### src/rtl/bmp_ram_reader_pkg.sv
// Shared constants, state and error-code types for the BMP RAM reader.
// Holds the header layout (54 bytes, field byte offsets) and the dimension check helper.
package bmp_ram_reader_pkg;

  localparam int BMP_HDR_SIZE = 54;
  localparam int HDR_SIG_OFF  = 0;
  localparam int HDR_OFF_OFF  = 10;
  localparam int HDR_W_OFF    = 18;
  localparam int HDR_H_OFF    = 22;
  localparam int HDR_BPP_OFF  = 28;

  // "BM" read little-endian from bytes 0 and 1
  localparam logic [15:0] BMP_SIG = 16'h4D42;
  localparam logic [15:0] BMP_BPP = 16'd24;

  typedef enum logic [1:0] {
    ERR_NONE = 2'd0,
    ERR_SIG  = 2'd1,
    ERR_BPP  = 2'd2,
    ERR_DIM  = 2'd3
  } err_code_e;

  typedef enum logic [2:0] {
    S_IDLE,
    S_HDR,
    S_CHK,
    S_FETCH,
    S_PRESENT,
    S_DONE,
    S_ERR
  } state_e;

  // Dimensions are signed 32-bit in the file; zero and negative are rejected.
  function automatic logic dim_ok(input logic [31:0] v, input int unsigned max_dim);
    return !v[31] && (v != 32'd0) && (v <= max_dim);
  endfunction

endpackage

### src/rtl/bmp_hdr_parser.sv
// Captures BMP header fields from an indexed byte stream and classifies the header.
// Fields are little-endian; err_code is a combinational verdict on the captured fields.
module bmp_hdr_parser
  import bmp_ram_reader_pkg::*;
#(
  parameter int MAX_DIM = 1024
) (
  input  logic        clk,
  input  logic        rst_n,
  input  logic        byte_vld,
  input  logic [5:0]  byte_idx,
  input  logic [7:0]  byte_data,
  output logic [31:0] offset,
  output logic [15:0] width,
  output logic [15:0] height,
  output err_code_e   err_code
);

  logic [15:0] sig;
  logic [15:0] bpp;
  logic [31:0] width_raw;
  logic [31:0] height_raw;
  logic [5:0]  rel_sig, rel_off, rel_w, rel_h, rel_bpp;

  // Indices below a field's base wrap to large values and fall outside the field.
  assign rel_sig = byte_idx - 6'(HDR_SIG_OFF);
  assign rel_off = byte_idx - 6'(HDR_OFF_OFF);
  assign rel_w   = byte_idx - 6'(HDR_W_OFF);
  assign rel_h   = byte_idx - 6'(HDR_H_OFF);
  assign rel_bpp = byte_idx - 6'(HDR_BPP_OFF);

  always_ff @(posedge clk or negedge rst_n) begin
    if (!rst_n) begin
      sig        <= '0;
      bpp        <= '0;
      offset     <= '0;
      width_raw  <= '0;
      height_raw <= '0;
    end else if (byte_vld) begin
      // NOTE: registers are updated with <= so every capture in this edge sees pre-edge values.
      if (rel_sig < 6'd2) sig[{rel_sig[0], 3'b000} +: 8]        <= byte_data;
      if (rel_off < 6'd4) offset[{rel_off[1:0], 3'b000} +: 8]   <= byte_data;
      if (rel_w   < 6'd4) width_raw[{rel_w[1:0], 3'b000} +: 8]  <= byte_data;
      if (rel_h   < 6'd4) height_raw[{rel_h[1:0], 3'b000} +: 8] <= byte_data;
      if (rel_bpp < 6'd2) bpp[{rel_bpp[0], 3'b000} +: 8]        <= byte_data;
    end
  end

  always_comb begin
    err_code = ERR_NONE;
    if (sig != BMP_SIG)
      err_code = ERR_SIG;
    else if (bpp != BMP_BPP)
      err_code = ERR_BPP;
    else if (!dim_ok(width_raw, MAX_DIM) || !dim_ok(height_raw, MAX_DIM))
      err_code = ERR_DIM;
  end

  assign width  = width_raw[15:0];
  assign height = height_raw[15:0];

endmodule

### src/rtl/bmp_ram_reader.sv
// Reads a BMP image out of byte RAM: header fetch and check, then a 24-bit valid/ready pixel stream.
// Define BMP_TOPDOWN_EN to emit rows top-down (pix_y=0 is the visual top row).
module bmp_ram_reader
  import bmp_ram_reader_pkg::*;
#(
  parameter int ADDR_WIDTH = 20,
  parameter int BYTE_WIDTH = 8,
  parameter int MAX_DIM    = 1024
) (
  input  logic                  clk,
  input  logic                  rst_n,
  input  logic                  start,
  output logic                  busy,
  output logic                  done,
  output logic                  err,
  output logic [1:0]            err_code,
  output logic                  RAM_rd_en,
  output logic [ADDR_WIDTH-1:0] RAM_addr,
  input  logic [BYTE_WIDTH-1:0] RAM_Q,
  output logic [15:0]           img_width,
  output logic [15:0]           img_height,
  output logic                  pix_valid,
  input  logic                  pix_ready,
  output logic [23:0]           pix_data,
  output logic [15:0]           pix_x,
  output logic [15:0]           pix_y,
  output logic                  pix_last
);

  state_e      state, state_n;
  err_code_e   err_code_q, hdr_err;
  logic [5:0]  hdr_cnt, hdr_idx;
  logic        hdr_vld;
  logic [1:0]  bcnt;
  logic        r_live;
  logic [7:0]  b_q, g_q, r_q;
  logic [15:0] x, y;
  logic [31:0] col_off, row_base, stride;
  logic [31:0] hdr_off, w32, stride_c, row_base_c, fetch_addr;
  logic [15:0] hdr_w, hdr_h;
  logic        at_row_end, at_last;

  bmp_hdr_parser #(.MAX_DIM(MAX_DIM)) u_parser (
    .clk      (clk),
    .rst_n    (rst_n),
    .byte_vld (hdr_vld),
    .byte_idx (hdr_idx),
    .byte_data(RAM_Q[7:0]),
    .offset   (hdr_off),
    .width    (hdr_w),
    .height   (hdr_h),
    .err_code (hdr_err)
  );

  assign w32      = {16'd0, hdr_w};
  assign stride_c = ((w32 << 1) + w32 + 32'd3) & ~32'd3;
`ifdef BMP_TOPDOWN_EN
  assign row_base_c = hdr_off + ({16'd0, hdr_h} - 32'd1) * stride_c;
`else
  assign row_base_c = hdr_off;
`endif

  assign fetch_addr = row_base + col_off + {30'd0, bcnt};
  assign at_row_end = (x == img_width - 16'd1);
  assign at_last    = at_row_end && (y == img_height - 16'd1);

  always_ff @(posedge clk or negedge rst_n) begin
    if (!rst_n) state <= S_IDLE;
    else        state <= state_n;
  end

  always_comb begin
    // NOTE: defaults first; any path that skips an assignment would otherwise infer a latch.
    state_n   = state;
    busy      = 1'b0;
    done      = 1'b0;
    err       = 1'b0;
    RAM_rd_en = 1'b0;
    RAM_addr  = '0;
    pix_valid = 1'b0;
    case (state)
      S_IDLE: if (start) state_n = S_HDR;
      S_HDR: begin
        busy      = 1'b1;
        RAM_rd_en = (hdr_cnt < 6'(BMP_HDR_SIZE));
        RAM_addr  = ADDR_WIDTH'(hdr_cnt);
        if (hdr_cnt == 6'(BMP_HDR_SIZE)) state_n = S_CHK;
      end
      S_CHK: begin
        busy    = 1'b1;
        state_n = (hdr_err != ERR_NONE) ? S_ERR : S_FETCH;
      end
      S_FETCH: begin
        busy      = 1'b1;
        RAM_rd_en = 1'b1;
        RAM_addr  = ADDR_WIDTH'(fetch_addr);
        if (bcnt == 2'd2) state_n = S_PRESENT;
      end
      S_PRESENT: begin
        busy      = 1'b1;
        pix_valid = 1'b1;
        if (pix_ready) state_n = at_last ? S_DONE : S_FETCH;
      end
      S_DONE: begin
        done    = 1'b1;
        state_n = S_IDLE;
      end
      S_ERR: begin
        err     = 1'b1;
        state_n = S_IDLE;
      end
      default: state_n = S_IDLE;
    endcase
  end

  always_ff @(posedge clk or negedge rst_n) begin
    if (!rst_n) begin
      hdr_cnt    <= '0;
      hdr_idx    <= '0;
      hdr_vld    <= 1'b0;
      err_code_q <= ERR_NONE;
      stride     <= '0;
      row_base   <= '0;
      col_off    <= '0;
      x          <= '0;
      y          <= '0;
      bcnt       <= '0;
      r_live     <= 1'b0;
      b_q        <= '0;
      g_q        <= '0;
      r_q        <= '0;
      img_width  <= '0;
      img_height <= '0;
    end else begin
      // Header bytes land one cycle after their read, tagged with the address that fetched them.
      hdr_vld <= RAM_rd_en && (state == S_HDR);
      hdr_idx <= hdr_cnt;
      case (state)
        S_IDLE: if (start) begin
          hdr_cnt    <= '0;
          err_code_q <= ERR_NONE;
        end
        S_HDR: hdr_cnt <= hdr_cnt + 6'd1;
        S_CHK: begin
          if (hdr_err != ERR_NONE) begin
            err_code_q <= hdr_err;
          end else begin
            stride     <= stride_c;
            row_base   <= row_base_c;
            col_off    <= '0;
            x          <= '0;
            y          <= '0;
            bcnt       <= '0;
            img_width  <= hdr_w;
            img_height <= hdr_h;
          end
        end
        S_FETCH: begin
          if (bcnt == 2'd1) b_q <= RAM_Q[7:0];
          if (bcnt == 2'd2) begin
            g_q    <= RAM_Q[7:0];
            r_live <= 1'b1;
            bcnt   <= '0;
          end else begin
            bcnt <= bcnt + 2'd1;
          end
        end
        S_PRESENT: begin
          // Red arrives on the first PRESENT cycle; it is shown straight from RAM_Q and held here.
          if (r_live) begin
            r_q    <= RAM_Q[7:0];
            r_live <= 1'b0;
          end
          if (pix_ready) begin
            if (at_row_end) begin
              x       <= '0;
              col_off <= '0;
              y       <= y + 16'd1;
`ifdef BMP_TOPDOWN_EN
              row_base <= row_base - stride;
`else
              row_base <= row_base + stride;
`endif
            end else begin
              x       <= x + 16'd1;
              col_off <= col_off + 32'd3;
            end
          end
        end
        default: ;
      endcase
    end
  end

  assign err_code = err_code_q;
  assign pix_data = {(r_live ? RAM_Q[7:0] : r_q), g_q, b_q};
  assign pix_x    = x;
  assign pix_y    = y;
  assign pix_last = pix_valid && at_last;

endmodule
### config.mk
export PLATFORM = asap7
export DESIGN_NAME = bmp_ram_reader
export DESIGN_NICKNAME = d
export VERILOG_FILES = /design/src/rtl/bmp_ram_reader_pkg.sv /design/src/rtl/bmp_hdr_parser.sv /design/src/rtl/bmp_ram_reader.sv
export SDC_FILE = /design/constraint.sdc
export NUM_CORES = 1
export LEC_CHECK = 0
export ABC_AREA = 0
export BUFFER_PORTS_ARGS = -buffer_cell BUFx4_ASAP7_75t_R
export CAP_MARGIN = 20
export CELL_PAD_IN_SITES_DETAIL_PLACEMENT = 2
export CELL_PAD_IN_SITES_GLOBAL_PLACEMENT = 2
export CORE_ASPECT_RATIO = 1.1
export CORE_UTILIZATION = 30
export CORNER = BC
export CTS_CLUSTER_DIAMETER = 20
export DETAILED_ROUTE_END_ITERATION = 7
export PLACE_DENSITY = 0.75
export RECOVER_POWER = 50
export SLEW_MARGIN = 10
export SYNTH_ARGS = -nofsm -noshare
export SYNTH_HDL_FRONTEND = slang
export SYNTH_SLANG_ARGS = --single-unit
### constraint.sdc
# times in ps, capacitances in fF
create_clock -name clk -period 1211 [get_ports clk]
set_input_delay 121.1 -clock clk [delete_from_list [all_inputs] [get_ports clk]]
set_output_delay 121.1 -clock clk [all_outputs]
set_load 1 [all_outputs]
Yosys cells after proc, flatten, opt, wreduce, memory -nomap -nowiden

Index checks and enable logic that the tools add are counted.

Output and inout port bits: 116
Logic and storage cells: 166
Bits in registers: 331

Magnitude comparators: 8
Bitwise logic cells: 1
Add/subtract/negate cells: 21
Reduce and logical (&&, ||, !) cells: 37
Shift-type cells: 10
Mux-type cells: 47
Equal/unequal tests: 20

Operator list:

| kind                     | count |
|---|---|
| $mux W32                 | 6 |
| $pmux W32 S2             | 2 |
| $bwmux W32               | 3 |
| $shift A8 B7 Y32 const A | 3 |
| $shiftx A8 B7 Y32        | 3 |
| $mux W16                 | 5 |
| $le A32 B11 Y1 const B   | 2 |
| $pmux W16 S2             | 2 |
| $reduce_bool A32 Y1      | 2 |
| $pmux W20 S2             | 1 |
| $add A16 B1 Y16 const B  | 2 |
| $add A32 B2 Y32 const B  | 1 |
| $add A32 B32 Y32         | 1 |
| $bwmux W16               | 2 |
| $eq A16 B16 Y1           | 2 |
| $shift A8 B6 Y16 const A | 2 |
| $shiftx A8 B6 Y16        | 2 |
| $sub A16 B1 Y16 const B  | 2 |
| $reduce_and A2 Y1        | 11 |
| $neg A5 Y7               | 3 |
| $add A20 B2 Y20          | 1 |
| $add A20 B20 Y20         | 1 |
| $add A18 B2 Y19 const B  | 1 |
| $add A17 B16 Y18         | 1 |
| 35 further kinds         | 83 |

Logic depth before layout (Yosys ltp)

Gate-level depths: netlist of run 1.

Depth after elaboration: 11
Gate-level depth with buffers: 15
Depth with buffers taken out: 15

By module

Synthesis of run 1 repeated with hierarchy kept, for this count alone.

Cells, all modules: 2043
Area, all modules: 277.939 sq um

By module, submodules not included:

| module         | instances | seq. area each (sq um) | area each (sq um) | cells an instance |
|---|---|---|---|---|
| bmp_ram_reader | 1         | 62.548                 | 187.878           | 1445 |
| bmp_hdr_parser | 1         | 48.522                 | 90.061            | 598 |

Worst setup path after synthesis of run 1

OpenSTA, ideal clock, no wires.

Path kind: reg2out
Start point: reg col_off[1]
End point: out RAM_addr[19]
Required time: 1089.9 ps
Cell stages (with the launch flop): 13
Path slack: 722.7 ps
Data arrival time: 367.2 ps
Cells stage by stage: DFFASRHQNx1 > FAx1 > NAND2x1 > FAx1 > AO21x1 > AO32x1 > AO32x1 > AO32x1 > AO221x1 > AO32x1 > AO32x1 > XNOR2x2 > AND2x2

Longest elaborated chain between the ends: 3

RTL lines:

| element                | line                  | source |
|---|---|---|
| from (decl)            | bmp_ram_reader.sv:38  | `logic [31:0] col_off, row_base, stride;` |
| from (signal assigned) | bmp_ram_reader.sv:186 | `col_off <= col_off + 32'd3;` |
| $add A20 B20 Y20       | bmp_ram_reader.sv:63  | `assign fetch_addr = row_base + col_off + {30'd0, bcnt};` |
| $add A20 B2 Y20        | bmp_ram_reader.sv:63  |  |
| $pmux W20 S2           | bmp_ram_reader.sv:81  | `case (state)` |
| to (decl)              | bmp_ram_reader.sv:18  | `output logic [ADDR_WIDTH-1:0] RAM_addr,` |

No other way between the ends.

Final worst setup path of run 1

Start point: reg bcnt[1]
End point: out RAM_addr[19]

Longest elaborated chain between the ends: 2

RTL lines:

| element                | line                  | source |
|---|---|---|
| from (decl)            | bmp_ram_reader.sv:34  | `logic [1:0] bcnt;` |
| from (signal assigned) | bmp_ram_reader.sv:165 | `bcnt <= bcnt + 2'd1;` |
| $add A20 B2 Y20        | bmp_ram_reader.sv:63  |  |
| $pmux W20 S2           | bmp_ram_reader.sv:81  |  |

No other way between the ends.

==> impl_metrics.json, run 1 <==
{
  "outcome": "finished, violations left",
  "violations": "capacitance limit, slew limit",
  "ys_types": 40,
  "drv_cap": 2,
  "grt_pass1_wl_um": 9450,
  "finClkSkew_ps": 8.03,
  "die_w_um": 29.5,
  "hpwl_um": 4440,
  "gp_congestion": 0.573,
  "placed_area_um2": 274,
  "grt_max_degree": 121,
  "drt-m2-wl_um": 2490,
  "slew_headroom_pct": -31.9,
  "start_util_pct": 30.3,
  "holdWs_ps": 39.7,
  "p_per_area_nw_per_um2": 4870,
  "worstMarginPinSlew_ps": 422,
  "antenna_cells": 0,
  "required_ps": 1090,
  "viasPerCell": 7.26,
  "preCtsSetupSlack_ps": 673,
  "min_from": "b_q[0]",
  "crit_type": "flip-flop to output pin",
  "cts_setup_buffers": 0,
  "path_common_cell": "AO32x1",
  "hold_path_depth": 1,
  "first_iter_violations": 421,
  "overflow": 0,
  "r2r_start": "state[0]",
  "cts_hold_buf": 0,
  "yosysSeqAreaShare_pct": 42.8,
  "portBuffers": 127,
  "clk_path_buf_depth": 3,
  "r2r_end": "col_off[19]",
  "n_fill_cell": 4534,
  "dr.pass1.iters": 4,
  "synth_area_um2": 249,
  "clk_pin_slew_ps": 15,
  "die_y_um": 32.2,
  "tritoncts": "done",
  "clkLatencyLatePin_ps": 68,
  "path_delay_family": "compound AO/OA/AOI/OAI gates",
  "setup_tns_ps": 0,
  "critical_path_arrival_ps": 488,
  "cts-buffers-inserted": 17,
  "vdd.ir_drop.worst_mv": 1.62,
  "finalHoldViolCount": 0,
  "stdcell_count": 2373,
  "cts-root-buf": "BUFx8",
  "vias": 17200,
  "cp_slowest_stage_delay_ps": 57,
  "finalCritPeriodShare_pct": 50.3,
  "syn_inst": 1777,
  "route.m3.wl_um": 3280,
  "core_um2": 822,
  "final_max_slew_viol_count": 221,
  "design_area_um2": 280,
  "ys.warnings.count": 1,
  "fin_crit_ps": 609,
  "min_to": "b_q[0]",
  "path_buf_inv": 1,
  "cts_max_level": 1,
  "grt_pass1_vias": 16600,
  "track_usage_pct": 7.72,
  "wl_um": 6190,
  "crit_path_end_kind": "output pin",
  "pin_count": 128,
  "num_rows": 111,
  "final_net_count": 2105,
  "dpl.cell_count": 2345,
  "syn_avg_cell_area_um2": 0.140,
  "max_freq_mhz": 1640,
  "synth_flop_cell": "DFFASRHQNx1",
  "path_cells": "FAx1 > NAND2x1 > FAx1 > AO21x1 > AO32x1 > AO32x1 > AO32x1 > AO221x1 > AO32x1 > AO32x1 > XNOR2x2 > AND2x2 > BUFx4",
  "cpMaxStageDelayCell": "DFFASRHQNx1",
  "postRouteAntennaNets": 0,
  "reg2reg_setup_slack_ps": 721,
  "start_kind": "flip-flop",
  "wl_per_cell_um": 2.61,
  "cts.sinks": 281,
  "post_cts_resized": 0,
  "drt_drc_violations_left": 0,
  "crit_fanout": 5,
  "synthArstFlopShare_pct": 100,
  "drive_gt1_share_pct": 28.1,
  "wl_m4_um": 301,
  "rsz0062_at_grt": "false",
  "die-area_um2": 950,
  "worstRegToRegCells": 12,
  "setup_slack_ps": 602,
  "cp_num_cells": 13,
  "hold_path.class": "flip-flop to flip-flop",
  "ys_ff_latch": 281,
  "setup_viol": 0,
  "syn_to_final_growth_pct": 12.6,
  "p_leak_nw": 152
}
## sequential cells by signal (all words and copies together), names as in the netlist, 16 cells and up
signal               flops
img_width               16
pix_y                   16
col_off                 20
img_height              16
u_parser.width_raw      32
stride                  16
u_parser.height_raw     32
row_base                20
pix_x                   16
u_parser.bpp            16
u_parser.offset         20
u_parser.sig            16
## layer usage
metal	global-route usage (%)	share of wire [%]	vias to the layer above
M6	0	0	0
M2	18.1	40	10200
M5	1.10	1.9	0
M3	17.2	53	627
M4	0.846	4.9	115
M7	0	0	-
M1	-	-	6268
## layout make-up
cell class	instances	area, um2	area share, %
multi-input combinational	1210	126	45.1
sequential	281	107	38.0
timing repair buffer	133	13.4	4.78
tie	281	12.3	4.38
tap	278	8.11	2.89
inverter	162	7.09	2.53
clock buffer	22	6.02	2.15
clock inverter	6	0.569	0.203
## cell usage in the layout, fill, tap and decap left out, types with 71 or more instances in the layout
cell / Yosys / routed
DFFASRHQNx1: 281 / 281
NAND2x1: 169 / 169
INVx1: 162 / 162
AND3x1: 78 / 78
NOR2x1: 112 / 112
TIEHIx1: 1 / 281
OA21x2: 144 / 144
AO21x1: 157 / 157
XNOR2x2: 84 / 84
AND2x2: 71 / 71
BUFx4: 0 / 126
## report_power, final
part	internal [mW]	leakage [nW]	switching, mW
Sequential	0.354	29.4	0.109
Clock	0.143	6.42	0.130
Combinational	0.348	117	0.281
## through the flow
| step | utilization [%] | power, mW |
|---|---|---|
| 4_1_cts | 34.1 | 1.38 |
| 2_1_floorplan | - | 0.965 |
| 6_report | 34.1 | 1.37 |
| 5_1_grt | 34.1 | 1.42 |
| 3_5_place_dp | 33.3 | 1.10 |
| 3_3_place_gp | 33.3 | 1.09 |
## kinds of logic after synthesis
| group | synth area share [%] |
|---|---|
| and+or+nand+nor | 22.8 |
| AOI/OAI and AO/OA | 18.3 |
| xor gates and xnor gates | 8.11 |
| buffers and inverters | 6.47 |
| adders and majority gates | 1.52 |
| DFF | 42.8 |
| other | 0.0176 |
## Yosys cell counts, types with 6 or more instances
library cell  instances  area, um2
OA21x2              144       14.7
OR5x1                 6      0.700
XOR2x2               42       6.74
AOI22x1               6      0.875
AO32x1               15       1.75
OAI21x1              33       3.85
OR2x2                37       3.24
MAJx2                18       2.36
NAND2x1             169       14.8
AO22x1                9       1.18
AO21x1              157       13.7
FAx1                  7       1.43
BUFx2               119       8.68
AO221x1               6      0.875
AND4x1               35       3.57
NOR3x1                6      0.962
AND3x1               78       6.82
DFFASRHQNx1         281        107
AOI21x1              29       3.38
XNOR2x2              84       13.5
OR4x1                31       3.16
NOR2x1              112       9.80
AND5x1               12       1.40
OA211x2              17       1.98
AND2x2               71       6.21
OR3x1                66       5.77
INVx1               162       7.09
## how the worst max path moves through the flow
stage | from | to | slack [ps]
2_1_floorplan | col_off[1] | RAM_addr[19] | 723
3_3_place_gp | col_off[1] | RAM_addr[19] | 679
3_5_place_dp | col_off[1] | RAM_addr[19] | 673
4_1_cts | bcnt[1] | RAM_addr[19] | 599
5_1_grt | bcnt[1] | RAM_addr[19] | 583
6_report | bcnt[1] | RAM_addr[19] | 602
## worst reg2reg max path, delay by kind of cell, from the launching register on
kind / cells / stage delay (ps)
and+or+nand+nor: 8 / 249
AOI/OAI and AO/OA: 1 / 27
buffers and inverters: 2 / 109
DFF: 1 / 65
xor gates and xnor gates: 1 / 27
Power figures use the tool's default switching activity.
==> run 2: changes to the inputs <==
ABC_AREA = 1   (was 0)
PLACE_DENSITY = 0.78   (was 0.75)
clock period = 530 ps   (was 1211 ps; I/O delays follow)
==> impl_metrics.json, run 2 <==
{
  "cts.sinks": 281,
  "yosysTopAreaCell": "DFFASRHQNx1",
  "violations": "slew limit",
  "track_usage_pct": 7.94,
  "final_net_count": 2496,
  "vias": 19300,
  "rsz0062_at_grt": "false",
  "synth_area_um2": 282,
  "yosysTopAreaCellShare_pct": 37.8,
  "setup_viol": 0,
  "tritoncts": "done",
  "dr.pass1.iters": 4,
  "worstMarginPinSlew_ps": 346,
  "syn_to_final_growth_pct": 12.6,
  "drv_cap": 0,
  "synthTopCellsByCount": "NOR2x1 (314), INVx1 (284), DFFASRHQNx1 (281)",
  "cpMaxStageDelayCell": "AND3x1",
  "cts_max_level": 1,
  "die-area_um2": 1070,
  "cts-root-buf": "BUFx8",
  "drive_gt1_share_pct": 19.8,
  "clk_path_buf_depth": 3,
  "grt_pass1_vias": 19100,
  "core_um2": 929,
  "overflow": 0,
  "grt_max_degree": 92,
  "pin_count": 128,
  "vdd.ir_drop.worst_mv": 2.71,
  "max_freq_mhz": 2250,
  "path_common_cell": "INVx1",
  "antenna_cells": 0,
  "outcome": "finished, violations left",
  "stdcell_count": 2785,
  "num_rows": 118,
  "fin_crit_ps": 444,
  "crit_path_end_kind": "output pin",
  "hpwl_um": 5450,
  "critical_path_arrival_ps": 391,
  "die_y_um": 34.2,
  "ys_types": 36,
  "finalCritPeriodShare_pct": 83.8,
  "largestRegisters": "u_parser.height_raw x32, u_parser.width_raw x32",
  "postRouteAntennaNets": 0,
  "hold_path.class": "primary input to flip-flop",
  "finClkSkew_ps": 9.97,
  "die_w_um": 31.2,
  "mostFrequentLayoutCells": "NOR2x1 (314), INVx1 (284), DFFASRHQNx1 (281), TIEHIx1 (281), AO21x1 (236)",
  "clk_pin_slew_ps": 15,
  "yosysSeqAreaShare_pct": 37.8,
  "cts-buffers-inserted": 18,
  "yosysMostFrequentCell": "NOR2x1",
  "portBuffers": 127,
  "wl_per_cell_um": 2.55,
  "mostFrequentLayoutCell": "NOR2x1",
  "start_kind": "flip-flop",
  "syn_inst": 2131,
  "grt_pass1_wl_um": 10800,
  "design_area_um2": 318,
  "crit_type": "flip-flop to output pin",
  "setup_tns_ps": 0,
  "syn_avg_cell_area_um2": 0.132,
  "crit_fanout": 22,
  "viasPerCell": 6.94,
  "synth_flop_cell": "DFFASRHQNx1",
  "ys.warnings.count": 1,
  "cts_setup_buffers": 0,
  "n_fill_cell": 5273,
  "synthArstFlopShare_pct": 100,
  "clkLatencyLatePin_ps": 72,
  "placed_area_um2": 310,
  "fin_util_pct": 34.2,
  "drt_drc_violations_left": 0,
  "required_ps": 477,
  "synth_area_leaders": "DFFASRHQNx1 (38%), NOR2x1 (9.7%), AO21x1 (7.3%)",
  "final_max_slew_viol_count": 33,
  "path_cells": "INVx1 > AND3x1 > INVx1 > NOR3x1 > NAND2x1 > INVx1 > BUFx4",
  "first_iter_violations": 409,
  "slew_headroom_pct": -8.06,
  "ys_ff_latch": 281,
  "finalHoldViolCount": 0,
  "cts_hold_buf": 1,
  "p_leak_nw": 174,
  "post_cts_resized": 0,
  "dpl.cell_count": 2752,
  "cp_slowest_stage_delay_ps": 84,
  "start_util_pct": 30.4,
  "gp_congestion": 0.568,
  "holdWs_ps": 10.6,
  "wl_um": 7100,
  "p_per_area_nw_per_um2": 4300
}
## run 2: cell types whose count changed after synthesis, sizes merged, moves of 64 or more
cell,delta
OAI21,+86
NOR2,+224
AO21,+79
INV,+122
XOR2,+81
OR3,-64
OA21,-125
## run 2: metal layers
layer | GRT usage [%] | vias up | part of all wire [%] | wire [um]
M2 | 18.3 | 11300 | 39 | 2800
M1 | - | 7223 | - | -
M7 | 0 | - | 0 | 0
M3 | 17.9 | 696 | 53 | 3780
M4 | 1.12 | 93 | 5.6 | 397
M5 | 0.998 | 0 | 1.7 | 124
M6 | 0 | 0 | 0 | 0
## run 2: logic make-up after synthesis
kind of cell / after synthesis / synth area share [%]
adders and majority gates: 11 / 0.693
buffers and inverters: 378 / 6.91
and+or+nand+nor: 836 / 28.9
xor gates and xnor gates: 149 / 8.47
AOI/OAI and AO/OA: 475 / 17.2
other: 1 / 0.0155
DFF: 281 / 37.8
## run 2: worst paths after layout
| check | end | cells after the start | start | slack (ps) |
|---|---|---|---|---|
| worst max-delay path | pix_last | 7 | state[2] | 86 |
| worst min-delay path | g_q[0] | 2 | RAM_Q[0] | 11 |
| worst max register to register | col_off[1] | 6 | state[2] | 103 |
| worst min register to register | stride[3] | 1 | stride[3] | 40 |
| max in group asynchronous | col_off[13] | 3 | rst_n | 300 |
| min in group asynchronous | img_height[3] | 2 | rst_n | 25 |
## run 2: final cells by class
| type | instances | area [um2] | area share (%) |
|---|---|---|---|
| multi-input combinational | 1471 | 156 | 49.1 |
| sequential | 281 | 107 | 33.5 |
| timing repair buffer | 140 | 14.1 | 4.43 |
| inverter | 284 | 12.4 | 3.91 |
| tie | 281 | 12.3 | 3.87 |
| tap | 296 | 8.63 | 2.72 |
| clock buffer | 26 | 6.71 | 2.11 |
| clock inverter | 6 | 1.06 | 0.335 |
## run 2: metrics by stage
| stage | setup slack, ps | power [mW] |
|---|---|---|
| floorplan | 220 | 0.671 |
| finish | 86.0 | 1.37 |
| global placement | 156 | 0.702 |
| detailed placement | 149 | 0.704 |
| CTS | 83.4 | 1.38 |
| global route | 62.9 | 1.41 |
## run 2: worst max-delay path: cells and delay by family, from the launching register on
family	cells	cell delay, ps
DFF	1	59
and+or+nand+nor	3	121
buffers and inverters	4	135
## run 2: report_power, final
| group | switching [mW] | internal, mW | leakage [nW] |
|---|---|---|---|
| Combinational | 0.0751 | 0.0469 | 136 |
| Clock | 0.311 | 0.363 | 7.15 |
| Sequential | 0.0202 | 0.549 | 30.9 |
==> run 3: changes to the inputs <==
ABC_AREA = 0   (was 1)
PLACE_DENSITY = 0.75   (was 0.78)
clock period = 448 ps   (was 530 ps; I/O delays follow)
==> impl_metrics.json, run 3 (same netlist as run 1, synthesis figures left out) <==
{
  "outcome": "finished, violations left",
  "violations": "capacitance limit, slew limit, setup timing",
  "viasPerCell": 7.19,
  "r2r_end": "col_off[19]",
  "min_to": "state[0]",
  "slew_headroom_pct": -8.91,
  "final_net_count": 2152,
  "p_seq_share_pct": 32.2,
  "setup_viol": 3,
  "gp_congestion": 0.565,
  "die_y_um": 32.2,
  "vdd.ir_drop.worst_mv": 5.06,
  "p_sw_mw": 1.42,
  "start_kind": "flip-flop",
  "drv_cap": 1,
  "cts-buffers-inserted": 17,
  "rsz0062_at_grt": "true",
  "clk_pin_slew_ps": 14,
  "start_util_pct": 30.3,
  "p_clk_share_pct": 20.5,
  "min_from": "pix_ready",
  "fin_crit_ps": 471,
  "finalCritPeriodShare_pct": 105,
  "grt_max_degree": 96,
  "die_w_um": 29.5,
  "dr.pass1.iters": 4,
  "p_int_mw": 2.37,
  "antenna_cells": 0,
  "pin_count": 128,
  "wl_um": 6170,
  "max_freq_mhz": 2120,
  "portBuffers": 127,
  "cts.sinks": 281,
  "tritoncts": "done",
  "core_um2": 822,
  "track_usage_pct": 7.69,
  "cts-root-buf": "BUFx8",
  "vias": 17400,
  "largestRegisters": "u_parser.height_raw x32, u_parser.width_raw x32",
  "switching_share_pct": 37.5,
  "hpwl_um": 4460,
  "drive_gt1_share_pct": 29.8,
  "worstRegToRegCells": 11,
  "critical_path_arrival_ps": 426,
  "num_rows": 111,
  "hold_path_depth": 3,
  "syn_to_final_growth_pct": 14.6,
  "mostFrequentLayoutCells": "DFFASRHQNx1 (281), TIEHIx1 (281), NAND2x1 (168), INVx1 (162), AO21x1 (156)",
  "finClkSkew_ps": 7.72,
  "n_fill_cell": 4572,
  "grt_pass1_vias": 16800,
  "final_max_slew_viol_count": 70,
  "crit_type": "flip-flop to output pin",
  "holdWs_ps": 5.18,
  "hold_path.class": "primary input to flip-flop",
  "grt_pass1_wl_um": 9430,
  "preCtsSetupSlack_ps": -2.09,
  "wl_per_cell_um": 2.55,
  "die-area_um2": 950,
  "first_iter_violations": 364,
  "cts_max_level": 1,
  "p_per_area_nw_per_um2": 13300,
  "drt_drc_violations_left": 0,
  "reg2reg_setup_slack_ps": 34,
  "finalHoldViolCount": 0,
  "clk_path_buf_depth": 3,
  "required_ps": 403,
  "crit_fanout": 3,
  "comb_power_share_pct": 47.3,
  "setup_slack_ps": -22.9,
  "overflow": 0,
  "p_leak_nw": 159,
  "r2r_start": "u_parser.height_raw[19]",
  "clkLatencyLatePin_ps": 69,
  "crit_path_end_kind": "output pin",
  "postRouteAntennaNets": 0,
  "worstMarginPinSlew_ps": 349
}
-- run 3: timing repair --
item                                    in CTS  in global routing
gates resized for setup                     11                  3
setup buffers                               14                  9
endpoints found under the setup margin       8                  7
pin swaps                                   17                 11
endpoints found under the hold margin       26                  5
hold buffers                                 1                  1
-- run 3: per-stage QoR --
| step | area, um2 | std cells | setup TNS [ps] | utilization [%] | total power, mW |
|---|---|---|---|---|---|
| 2_1_floorplan | 261 | 2057 | 0 | - | 2.61 |
| 5_1_grt | 285 | 2422 | -104 | 34.7 | 3.93 |
| 4_1_cts | 285 | 2413 | -47.3 | 34.6 | 3.81 |
| 3_3_place_gp | 276 | 2368 | 0 | 33.6 | 2.96 |
| 3_5_place_dp | 276 | 2368 | -2.09 | 33.6 | 2.99 |
| 6_report | 285 | 2422 | -37.4 | 34.7 | 3.80 |
-- run 3: layout make-up --
cell class	count	area, um2	share of cell area, %
Tie cell	281	12.3	4.31
Inverter	162	7.09	2.48
Clock buffer	26	6.74	2.36
Sequential cell	281	107	37.3
Timing Repair Buffer	180	17.8	6.23
Tap cell	278	8.11	2.84
Clock inverter	4	0.379	0.133
Multi-Input combinational cell	1210	127	44.3
-- run 3: worst max-delay path by stage --
stage                start            to  slack [ps]  cells after the start
2_1_floorplan   col_off[1]  RAM_addr[19]          36                     12
3_3_place_gp    col_off[1]  RAM_addr[19]           3                     13
3_5_place_dp   row_base[1]  RAM_addr[19]          -2                     13
4_1_cts         col_off[1]  RAM_addr[19]         -26                     14
5_1_grt        row_base[1]  RAM_addr[19]         -38                     14
6_report       row_base[1]  RAM_addr[19]         -23                     14
-- run 3: layer usage --
layer	GRT usage, %	up-vias	wire [um]
M7	0	-	0
M6	0	0	0
M5	0.924	0	104
M4	0.895	111	324
M3	16.9	707	3210
M2	18.4	10200	2530
M1	-	6364	-
-- run 3: worst max-delay path, cell delays in order (launching register included) --
cell	delay (ps)
DFFASRHQNx1	52
FAx1	35
BUFx3	19
NAND2x2	11
FAx1	19
AO21x1	23
AO32x1	25
AO32x1	25
AO32x1	29
AO221x1	25
AO32x1	24
AO32x1	23
XNOR2x2	22
AND2x4	14
BUFx6f	11
-- run 3: power groups by stage --
| stage | Clock, mW | Sequential [mW] | Combinational, mW |
|---|---|---|---|
| 2_1_floorplan | 0 | 1.13 | 1.48 |
| 3_3_place_gp | 0 | 1.23 | 1.73 |
| 3_5_place_dp | 0 | 1.24 | 1.75 |
| 4_1_cts | 0.789 | 1.22 | 1.79 |
| 5_1_grt | 0.815 | 1.24 | 1.88 |
| 6_report | 0.779 | 1.22 | 1.80 |
